File: src/rtl/shift_ex_if.sv
// rtl/shift_ex_if.sv - upstream/downstream handshake bundle for the shift EX stage
interface shift_ex_if #(
  parameter int RD_W = 5
);
  logic            in_valid;
  logic            in_ready;
  logic [1:0]      in_op;
  logic            in_var;
  logic [4:0]      in_shamt;
  logic [31:0]     in_rs;
  logic [31:0]     in_rt;
  logic [RD_W-1:0] in_rd;
  logic            out_valid;
  logic            out_ready;
  logic [31:0]     out_result;
  logic [RD_W-1:0] out_rd;

  modport master (
    output in_valid, in_op, in_var, in_shamt, in_rs, in_rt, in_rd, out_ready,
    input  in_ready, out_valid, out_result, out_rd
  );

  modport slave (
    input  in_valid, in_op, in_var, in_shamt, in_rs, in_rt, in_rd, out_ready,
    output in_ready, out_valid, out_result, out_rd
  );
endinterface

File: src/rtl/shift_ex_stage.sv
// rtl/shift_ex_stage.sv - two-slot elastic shift stage (operand latch + result register)
module shift_ex_stage #(
  parameter int RD_W = 5
) (
  input  logic        clk,
  input  logic        rst,
  input  logic        flush,
  shift_ex_if.slave   bus,
  output logic [15:0] retired
);

  typedef enum logic [1:0] {
    OP_SLL = 2'b00,
    OP_SRL = 2'b01,
    OP_RSV = 2'b10,
    OP_SRA = 2'b11
  } shift_op_e;

  logic            s1_valid;
  shift_op_e       s1_op;
  logic [4:0]      s1_amt;
  logic [31:0]     s1_data;
  logic [RD_W-1:0] s1_rd;

  logic            s2_valid;
  logic [31:0]     s2_result;
  logic [RD_W-1:0] s2_rd;

  logic            s2_free;
  logic            accept;
  logic            advance;
  logic            handshake;
  logic [4:0]      amount;
  logic [31:0]     shifted;
  logic            unused_rs_bits;

  function automatic logic [31:0] reverse32(input logic [31:0] d);
    logic [31:0] r;
    for (int b = 0; b < 32; b++) r[b] = d[31-b];
    return r;
  endfunction

  // Single right-shifting barrel; left shifts run through it bit-reversed.
  function automatic logic [31:0] shift_value(input shift_op_e op, input logic [4:0] amt,
                                              input logic [31:0] d);
    logic [31:0] v;
    logic        fill;
    fill = (op == OP_SRA) & d[31];
    v = (op == OP_SLL) ? reverse32(d) : d;
    for (int i = 0; i < 5; i++) begin
      if (amt[i]) v = fill ? ~(~v >> (1 << i)) : (v >> (1 << i));
    end
    if (op == OP_SLL) v = reverse32(v);
    if (op == OP_RSV) v = '0;
    return v;
  endfunction

  assign s2_free      = !s2_valid | bus.out_ready;
  assign bus.in_ready = !rst & !flush & (!s1_valid | s2_free);
  assign accept       = bus.in_valid & bus.in_ready;
  assign advance      = s1_valid & s2_free;
  assign handshake    = s2_valid & bus.out_ready & !flush;

  assign amount         = bus.in_var ? bus.in_rs[4:0] : bus.in_shamt;
  assign unused_rs_bits = ^bus.in_rs[31:5];

  always_comb begin
    shifted = shift_value(s1_op, s1_amt, s1_data);
  end

  always_ff @(posedge clk) begin
    if (rst) begin
      s1_valid  <= 1'b0;
      s1_op     <= OP_SLL;
      s1_amt    <= '0;
      s1_data   <= '0;
      s1_rd     <= '0;
      s2_valid  <= 1'b0;
      s2_result <= '0;
      s2_rd     <= '0;
      retired   <= '0;
    end else begin
      if (flush) begin
        s1_valid <= 1'b0;
        s2_valid <= 1'b0;
      end else begin
        if (accept) begin
          s1_valid <= 1'b1;
          s1_op    <= shift_op_e'(bus.in_op);
          s1_amt   <= amount;
          s1_data  <= bus.in_rt;
          s1_rd    <= bus.in_rd;
        end else if (advance) begin
          s1_valid <= 1'b0;
        end

        // S2 holds its contents whenever it is stalled so the output stays stable.
        if (advance) begin
          s2_valid  <= 1'b1;
          s2_result <= shifted;
          s2_rd     <= s1_rd;
        end else if (bus.out_ready) begin
          s2_valid <= 1'b0;
        end
      end

      if (handshake) retired <= retired + 16'd1;
    end
  end

  assign bus.out_valid  = s2_valid;
  assign bus.out_result = s2_result;
  assign bus.out_rd     = s2_rd;

endmodule

File: src/flat_wrapper.sv
// flat-port wrapper written by rule: the top's interface ports become plain ports
module shift_ex_stage_flat 
#(
  parameter int RD_W = 5
)
  (clk, rst, flush, retired, bus_in_valid, bus_in_op, bus_in_var, bus_in_shamt, bus_in_rs, bus_in_rt, bus_in_rd, bus_out_ready, bus_in_ready, bus_out_valid, bus_out_result, bus_out_rd);
  shift_ex_if #(.RD_W(RD_W)) bus_i ();
  input  logic clk;
  input  logic rst;
  input  logic flush;
  output logic [15:0] retired;
  input wire logic [$bits(bus_i.in_valid)-1:0] bus_in_valid;
  input wire logic [$bits(bus_i.in_op)-1:0] bus_in_op;
  input wire logic [$bits(bus_i.in_var)-1:0] bus_in_var;
  input wire logic [$bits(bus_i.in_shamt)-1:0] bus_in_shamt;
  input wire logic [$bits(bus_i.in_rs)-1:0] bus_in_rs;
  input wire logic [$bits(bus_i.in_rt)-1:0] bus_in_rt;
  input wire logic [$bits(bus_i.in_rd)-1:0] bus_in_rd;
  input wire logic [$bits(bus_i.out_ready)-1:0] bus_out_ready;
  output wire logic [$bits(bus_i.in_ready)-1:0] bus_in_ready;
  output wire logic [$bits(bus_i.out_valid)-1:0] bus_out_valid;
  output wire logic [$bits(bus_i.out_result)-1:0] bus_out_result;
  output wire logic [$bits(bus_i.out_rd)-1:0] bus_out_rd;
  assign bus_i.in_valid = bus_in_valid;
  assign bus_i.in_op = bus_in_op;
  assign bus_i.in_var = bus_in_var;
  assign bus_i.in_shamt = bus_in_shamt;
  assign bus_i.in_rs = bus_in_rs;
  assign bus_i.in_rt = bus_in_rt;
  assign bus_i.in_rd = bus_in_rd;
  assign bus_i.out_ready = bus_out_ready;
  assign bus_in_ready = bus_i.in_ready;
  assign bus_out_valid = bus_i.out_valid;
  assign bus_out_result = bus_i.out_result;
  assign bus_out_rd = bus_i.out_rd;
  shift_ex_stage #(.RD_W(RD_W)) u_core (.clk(clk), .rst(rst), .flush(flush), .bus(bus_i), .retired(retired));
endmodule
File: config.mk
export PLATFORM = asap7
export DESIGN_NAME = shift_ex_stage_flat
export DESIGN_NICKNAME = d
export VERILOG_FILES = /design/src/rtl/shift_ex_if.sv /design/src/rtl/shift_ex_stage.sv /design/src/flat_wrapper.sv
export SDC_FILE = /design/constraint.sdc
export NUM_CORES = 1
export LEC_CHECK = 0
export ABC_AREA = 1
export BUFFER_PORTS_ARGS = -buffer_cell BUFx2_ASAP7_75t_R
export CAP_MARGIN = 5
export CORE_ASPECT_RATIO = 0.9
export CORE_MARGIN = 1
export CORE_UTILIZATION = 51
export CORNER = TC
export CTS_CLUSTER_SIZE = 10
export DETAILED_ROUTE_END_ITERATION = 12
export PLACE_DENSITY = 0.78
export SYNTH_ARGS = -nofsm -noshare
export SYNTH_HDL_FRONTEND = slang
export SYNTH_SLANG_ARGS = --single-unit
File: constraint.sdc
# times in ps, capacitances in fF
create_clock -name clk -period 310 [get_ports clk]
set_input_delay 15.5 -clock clk [delete_from_list [all_inputs] [get_ports clk]]
set_output_delay 15.5 -clock clk [all_outputs]
set_load 1 [all_outputs]
==> impl_metrics.json, run 1 <==
{
  "outcome": "complete, but fails checks",
  "violations": "negative setup slack",
  "slowest_stage": "DFFHQNx2",
  "rsz0062_at_grt": "true",
  "antenna_cells": 0,
  "start_util": 0.516,
  "syn_area_um2": 127,
  "grt_overflow": 0,
  "core_area_um2": 247,
  "fin_worst_skew_ps": 7.78,
  "clock-sinks": 99,
  "yosysSeqAreaShare": 0.227,
  "numPortBuffers": 109,
  "root_buffer": "BUFx4",
  "synth_top_area_frac": 0.227,
  "grt_max_degree": 59,
  "ys_ff_latch": 99,
  "synth_top_cell_by_area": "DFFHQNx1",
  "finalWorstSetupSlack_ps": -44.7,
  "vias": 10700,
  "insertion_delay_ps": 75,
  "routed_via_density": 7.46,
  "critPathLaunchType": "flop",
  "drive_gt1_frac": 0.314,
  "die-area_um2": 317,
  "wl_m3_um": 1480,
  "clkTransAtPathRegs_ps": 39,
  "post-route-period-util": 1.14,
  "wire_per_inst_um": 2.06,
  "dp_hpwl_um": 2270,
  "ir_worst_vdd_mv": 2.91,
  "path_cells": "NAND2x2 -> BUFx6f -> BUFx3 -> NOR2x2 -> OR3x1 -> AOI21x1 -> OAI21x1 -> AOI21x1 -> OAI21x1 -> NAND3x1 -> NAND2x1 -> AOI21x1",
  "grt.total_usage": 0.113,
  "synth_cells": 1114,
  "hold_depth": 5,
  "synth.most_common_cell": "AOI21x1",
  "drv_slew": 0,
  "area_growth_pct": 19.4,
  "synth_nets": 1196,
  "avgSynthCellArea_um2": 0.114,
  "finalNetCount": 1399,
  "p_per_area_mw_per_mm2": 6680,
  "num_rows": 55,
  "synth_warnings": 1,
  "reg2reg_from": "u_core.s1_op[1]",
  "path_class": "reg -> reg",
  "crit_path_end_kind": "flop",
  "cts_tree": "done",
  "gp_congestion": 0.625,
  "grt_pass1_wl_um": 4700,
  "hold_path.startpoint": "bus_in_shamt[0]",
  "finalCriticalPeriod_ps": 355,
  "die_y_um": 17.0,
  "drc": 0,
  "drtIter0Drc": 186,
  "p_leak_nw": 153,
  "yosys-top-cells-area": "DFFHQNx1 23%, AOI21x1 21%, OAI21x1 16%, NAND2x1 6.1%, NOR2x1 5.2%",
  "synthArstFlopShare": 0,
  "firstDrtPassIters": 4,
  "wirelength_um": 2950,
  "min_to": "u_core.s1_amt[0]",
  "wl_m2_um": 1120,
  "cts_buffers": 9,
  "path_max_fanout": 6,
  "worst_slew_pin_slew_ps": 145,
  "slowest_delay_ps": 79,
  "grt_pass1_vias": 9919,
  "crit_top_cell": "AOI21x1",
  "placed_cells": 1354,
  "slew_headroom": 0.546,
  "yosysUniqueCellTypes": 30,
  "fin_cells": 1432,
  "max_clock_freq_ghz": 2.82,
  "htree_levels": 3,
  "die_x_um": 18.7,
  "worstPathArrival_ps": 410,
  "maxCapViolCount": 0,
  "ios": 137,
  "wl_m4_um": 279,
  "crit_required_ps": 366,
  "synthTopCellsByCount": "229 x AOI21x1, 172 x OAI21x1, 130 x INVx1",
  "hold_viol_final": 0,
  "r2r_cells": 12,
  "clk_path_buf_depth": 2,
  "timing.rr.end": "u_core.bus.out_result[28]",
  "setup_viol": 32,
  "pre_cts_ws_ps": -38.0,
  "min_path_type": "in -> reg",
  "reg2reg_slack_ps": -45,
  "synth_ff_type": "DFFHQNx1",
  "ant_nets": 0
}
## metal layers
layer  part of all wire  track usage
M2                 0.38        0.270
M4                0.095       0.0249
M6                    0            0
M5                0.022       0.0236
M3                 0.50        0.230
M7                    0            0
## worst max-delay path by stage
| stage | from | slack, ps | cells after the start | endpoint |
|---|---|---|---|---|
| 6_report | u_core.s1_op[1] | -45 | 12 | u_core.bus.out_result[28] |
| 4_1_cts | u_core.s1_op[1] | -36 | 12 | u_core.bus.out_result[26] |
| 2_1_floorplan | u_core.s1_op[1] | -5 | 12 | u_core.bus.out_result[28] |
| 5_1_grt | u_core.s1_op[1] | -51 | 12 | u_core.bus.out_result[3] |
| 3_5_place_dp | u_core.s1_op[0] | -38 | 12 | u_core.bus.out_result[30] |
| 3_3_place_gp | u_core.s1_op[0] | -30 | 12 | u_core.bus.out_result[12] |
## kinds of logic (layout without fill, tap and decap cells)
family | Yosys count | in the layout | synth area share
AO/OA/AOI/OAI | 514 | 514 | 0.458
AND/OR/NAND/NOR | 275 | 275 | 0.206
buffers and inverters | 225 | 433 | 0.108
flip-flops | 99 | 99 | 0.227
XOR/XNOR | 1 | 1 | 0.00126
## state kept, by name, indices dropped and copies added (netlist names)
| signal | count |
|---|---|
| u_core.s1_amt | 5 |
| u_core.retired | 16 |
| u_core.bus.out_valid | 1 |
| u_core.bus.out_rd | 5 |
| u_core.s1_valid | 1 |
| u_core.s1_op | 2 |
| u_core.s1_data | 32 |
| u_core.s1_rd | 5 |
| u_core.bus.out_result | 32 |
## stage by stage
step	utilization	setup TNS [ps]	hold WS, ps	total power [mW]	instance area, um^2
after floorplan	-	-37.1	34.6	0.689	128
after global placement	0.580	-813	53.6	0.752	143
after detailed placement	0.580	-959	54.0	0.756	143
after CTS	0.613	-978	1.46	1.01	151
after global routing	0.616	-1450	0.313	1.04	152
final	0.616	-1173	2.67	1.02	152
## placed cells by master (no fill, tap or decap), types with 2 or more instances in the layout
master,Yosys,routed
CKINVDCx6p67,0,3
BUFx3,20,78
AO21x1,43,41
INVx1,130,123
BUFx4,2,11
OR4x1,2,2
NOR3x1,4,4
INVx2,4,11
NAND3x1,22,22
DFFHQNx1,99,93
BUFx4f,2,6
OA211x2,49,49
BUFx6f,6,37
NAND2x1,89,88
BUFx10,0,2
AO21x2,0,2
OAI21x1,172,172
OR3x1,45,44
DFFHQNx2,0,6
NAND2x2,1,2
NOR2x2,3,9
AND3x1,20,17
AND2x2,7,6
AOI21x1,229,229
NOR2x1,76,70
OR2x2,3,3
BUFx2,58,157
OA21x2,21,21
AND3x2,1,3
## power breakdown
group          switching, mW  internal [mW]  leakage, nW
sequential            0.0104          0.393         22.2
clock                  0.177         0.0784         2.63
combinational          0.214          0.143          128
total                  0.401          0.615          153
## timing repair
item,CTS,global route
setup buffers,7,2
hold endpoints to repair,46,1
cloned,3,2
setup endpoints to repair,33,34
pin swaps,18,13
gates resized for setup,18,9
hold buffers,47,1
## critical path, delay by kind of cell, from the launching register on
family,cells,cell delay (ps)
DFF,1,79
and+or+nand+nor,5,116
buffers and inverters,2,48
AOI/OAI and AO/OA,5,92
## area by class of cell
cell class | count | area, um^2
Fill cell | 1345 | 94.8
Multi-Input combinational cell | 790 | 85.5
Sequential cell | 99 | 29.0
Timing Repair Buffer | 283 | 25.2
Inverter | 134 | 6.02
Tap cell | 110 | 3.21
Clock inverter | 7 | 2.33
Clock buffer | 9 | 0.919
Power figures use the tool's default switching activity.
==> run 2: changes to the inputs <==
--- a/config.mk
+++ b/config.mk
@@ -6,15 +6,15 @@
 export NUM_CORES = 1
 export LEC_CHECK = 0
 export ABC_AREA = 1
-export BUFFER_PORTS_ARGS = -buffer_cell BUFx2_ASAP7_75t_R
 export CAP_MARGIN = 5
 export CORE_ASPECT_RATIO = 0.9
 export CORE_MARGIN = 1
-export CORE_UTILIZATION = 51
+export CORE_UTILIZATION = 50
 export CORNER = TC
 export CTS_CLUSTER_SIZE = 10
 export DETAILED_ROUTE_END_ITERATION = 12
-export PLACE_DENSITY = 0.78
+export DONT_BUFFER_PORTS = 1
+export PLACE_DENSITY = 0.72
 export SYNTH_ARGS = -nofsm -noshare
 export SYNTH_HDL_FRONTEND = slang
 export SYNTH_SLANG_ARGS = --single-unit
==> run 2 against run 1 <==
The flow finishes with violations (negative hold slack, negative setup slack). Non-clock buffer count is 24 lower. Power is 1.7% lower. Flip-flop and latch count stayed put. Hold slack worse by 49 ps. Via count is 0.67% lower. Largest cell class unchanged. Highest routed layer is now M7.
==> impl_metrics.json, run 2 (synthesized netlist as in run 1, its figures left out) <==
{
  "outcome": "complete, but fails checks",
  "violations": "negative hold slack, negative setup slack",
  "die_y_um": 17.1,
  "worst_slew_pin_slew_ps": 155,
  "final_core_util": 0.600,
  "wirelength_um": 2950,
  "critPathLaunchType": "flop",
  "die_x_um": 18.8,
  "htree_levels": 3,
  "r2r_cells": 11,
  "finalNetCount": 1375,
  "ant_nets": 0,
  "path_cells": "NAND2x2 -> BUFx6f -> NOR2x2 -> OAI21x1 -> AND3x2 -> OAI21x1 -> AOI21x1 -> NOR2x1 -> OAI21x1 -> AOI21x1 -> AOI21x1",
  "p_per_area_mw_per_mm2": 6670,
  "grt_pass1_vias": 9704,
  "grt_max_degree": 63,
  "hold_ws_ps": -46.1,
  "dp_hpwl_um": 2250,
  "root_buffer": "BUFx4",
  "worstPathArrival_ps": 414,
  "gr-usage-m3": 0.225,
  "placed_area_um2": 135,
  "cts_tree": "done",
  "die-area_um2": 323,
  "firstDrtPassIters": 4,
  "finalWorstSetupSlack_ps": -48.1,
  "num_rows": 55,
  "drtIter0Drc": 178,
  "slowest_delay_ps": 83,
  "fin_worst_skew_ps": 7.66,
  "crit_path_end_kind": "flop",
  "clkTransAtPathRegs_ps": 41,
  "path_max_fanout": 7,
  "design_area_um2": 150,
  "hold_depth": 2,
  "pre_cts_ws_ps": -38.5,
  "reg2reg_from": "u_core.s1_op[0]",
  "finalCriticalPeriod_ps": 358,
  "timing.rr.end": "u_core.bus.out_result[12]",
  "setup_viol": 32,
  "multi_input_area_um2": 85.6,
  "area_growth_pct": 17.5,
  "drive_gt1_frac": 0.302,
  "slowest_stage": "DFFHQNx2",
  "holdBufCountCts": 147,
  "power_uw": 998,
  "start_util": 0.511,
  "regArea_um2": 29.0,
  "ios": 137,
  "gp_congestion": 0.614,
  "wire_per_inst_um": 2.10,
  "min_path_type": "in -> reg",
  "hold_viol_final": 20,
  "core_area_um2": 249,
  "clock-sinks": 99,
  "hold_path.startpoint": "rst",
  "ir_worst_vdd_mv": 3.27,
  "clk_path_buf_depth": 2,
  "use_m2": 0.258,
  "p_leak_nw": 152,
  "vias": 10600,
  "maxCapViolCount": 0,
  "mostFrequentLayoutCell": "AOI21x1",
  "rsz0062_at_grt": "true",
  "path_class": "reg -> reg",
  "max_clock_freq_ghz": 2.79,
  "n_fill_cell": 1339,
  "top_usage_layer": "M2",
  "reg2reg_slack_ps": -48,
  "cts_buffers": 9,
  "drc": 0,
  "antenna_cells": 0,
  "numPortBuffers": 0,
  "grt_overflow": 0,
  "slew_headroom": 0.517,
  "grt.total_usage": 0.110,
  "grt_pass1_wl_um": 4730,
  "post-route-period-util": 1.16,
  "use_m4": 0.0269,
  "crit_required_ps": 366,
  "min_to": "u_core.retired[11]",
  "insertion_delay_ps": 73,
  "tns_ps": -1314,
  "drv_slew": 0,
  "layout_common_cells": "229 x AOI21x1, 172 x OAI21x1, 147 x BUFx2",
  "routed_via_density": 7.54
}
==> run 2: cell count changes in the layout (fill, tap and decap cells not counted), moves of 3 or more <==
| cell | previous run | this run |
|---|---|---|
| BUFx4f | 6 | 3 |
| BUFx3 | 78 | 70 |
| CKINVDCx6p67 | 3 | 0 |
| BUFx2 | 157 | 147 |
==> run 2: routing by layer <==
layer / share of wire / wire length (um)
M3: 0.50 / 1490
M6: 0 / 0
M5: 0.025 / 75
M4: 0.091 / 268
M7: 0.00034 / 1
M2: 0.38 / 1120
==> run 2: repair_timing <==
| item | in CTS | in global routing |
|---|---|---|
| gates cloned | 0 | 1 |
| pin swaps | 2 | 24 |
| setup endpoints to repair | 32 | 34 |
| resized for setup | 12 | 9 |
| hold endpoints to repair | 86 | 32 |
| setup buffers | 0 | 3 |
==> run 2: how the worst max path moves through the flow <==
| stage | cells after the start | to | from |
|---|---|---|---|
| floorplan | 12 | u_core.bus.out_result[28] | u_core.s1_op[1] |
| global placement | 11 | u_core.bus.out_result[11] | u_core.s1_op[0] |
| detailed placement | 11 | u_core.bus.out_result[11] | u_core.s1_op[0] |
| CTS | 11 | u_core.bus.out_result[11] | u_core.s1_op[0] |
| global route | 11 | u_core.bus.out_result[12] | u_core.s1_op[0] |
| finish | 11 | u_core.bus.out_result[12] | u_core.s1_op[0] |
==> run 2: per-stage QoR <==
stage	std cells	hold slack, ps
after floorplan	1114	34.6
after global placement	1241	19.6
after detailed placement	1241	21.4
after CTS	1404	-56.4
after global routing	1408	-51.8
final	1408	-46.1
==> run 2: final cells by class <==
class,count,share of cell area
Sequential cell,99,0.193
Clock buffer,9,0.00613
Inverter,134,0.0402
Tap cell,110,0.0214
Multi-Input combinational cell,790,0.572
Timing Repair Buffer,259,0.155
Clock inverter,7,0.0116
==> run 2: report_power, final <==
group,switching (mW),total [mW],internal [mW]
Clock,0.173,0.249,0.0759
Sequential,0.0106,0.403,0.393
Combinational,0.209,0.346,0.138
==> run 2: worst max-delay path: cells and delay by family, from the launching register on <==
| family | cells | cell delay, ps |
|---|---|---|
| compound gates | 6 | 118 |
| buf+inv | 1 | 31 |
| flops | 1 | 83 |
| simple gates | 4 | 107 |
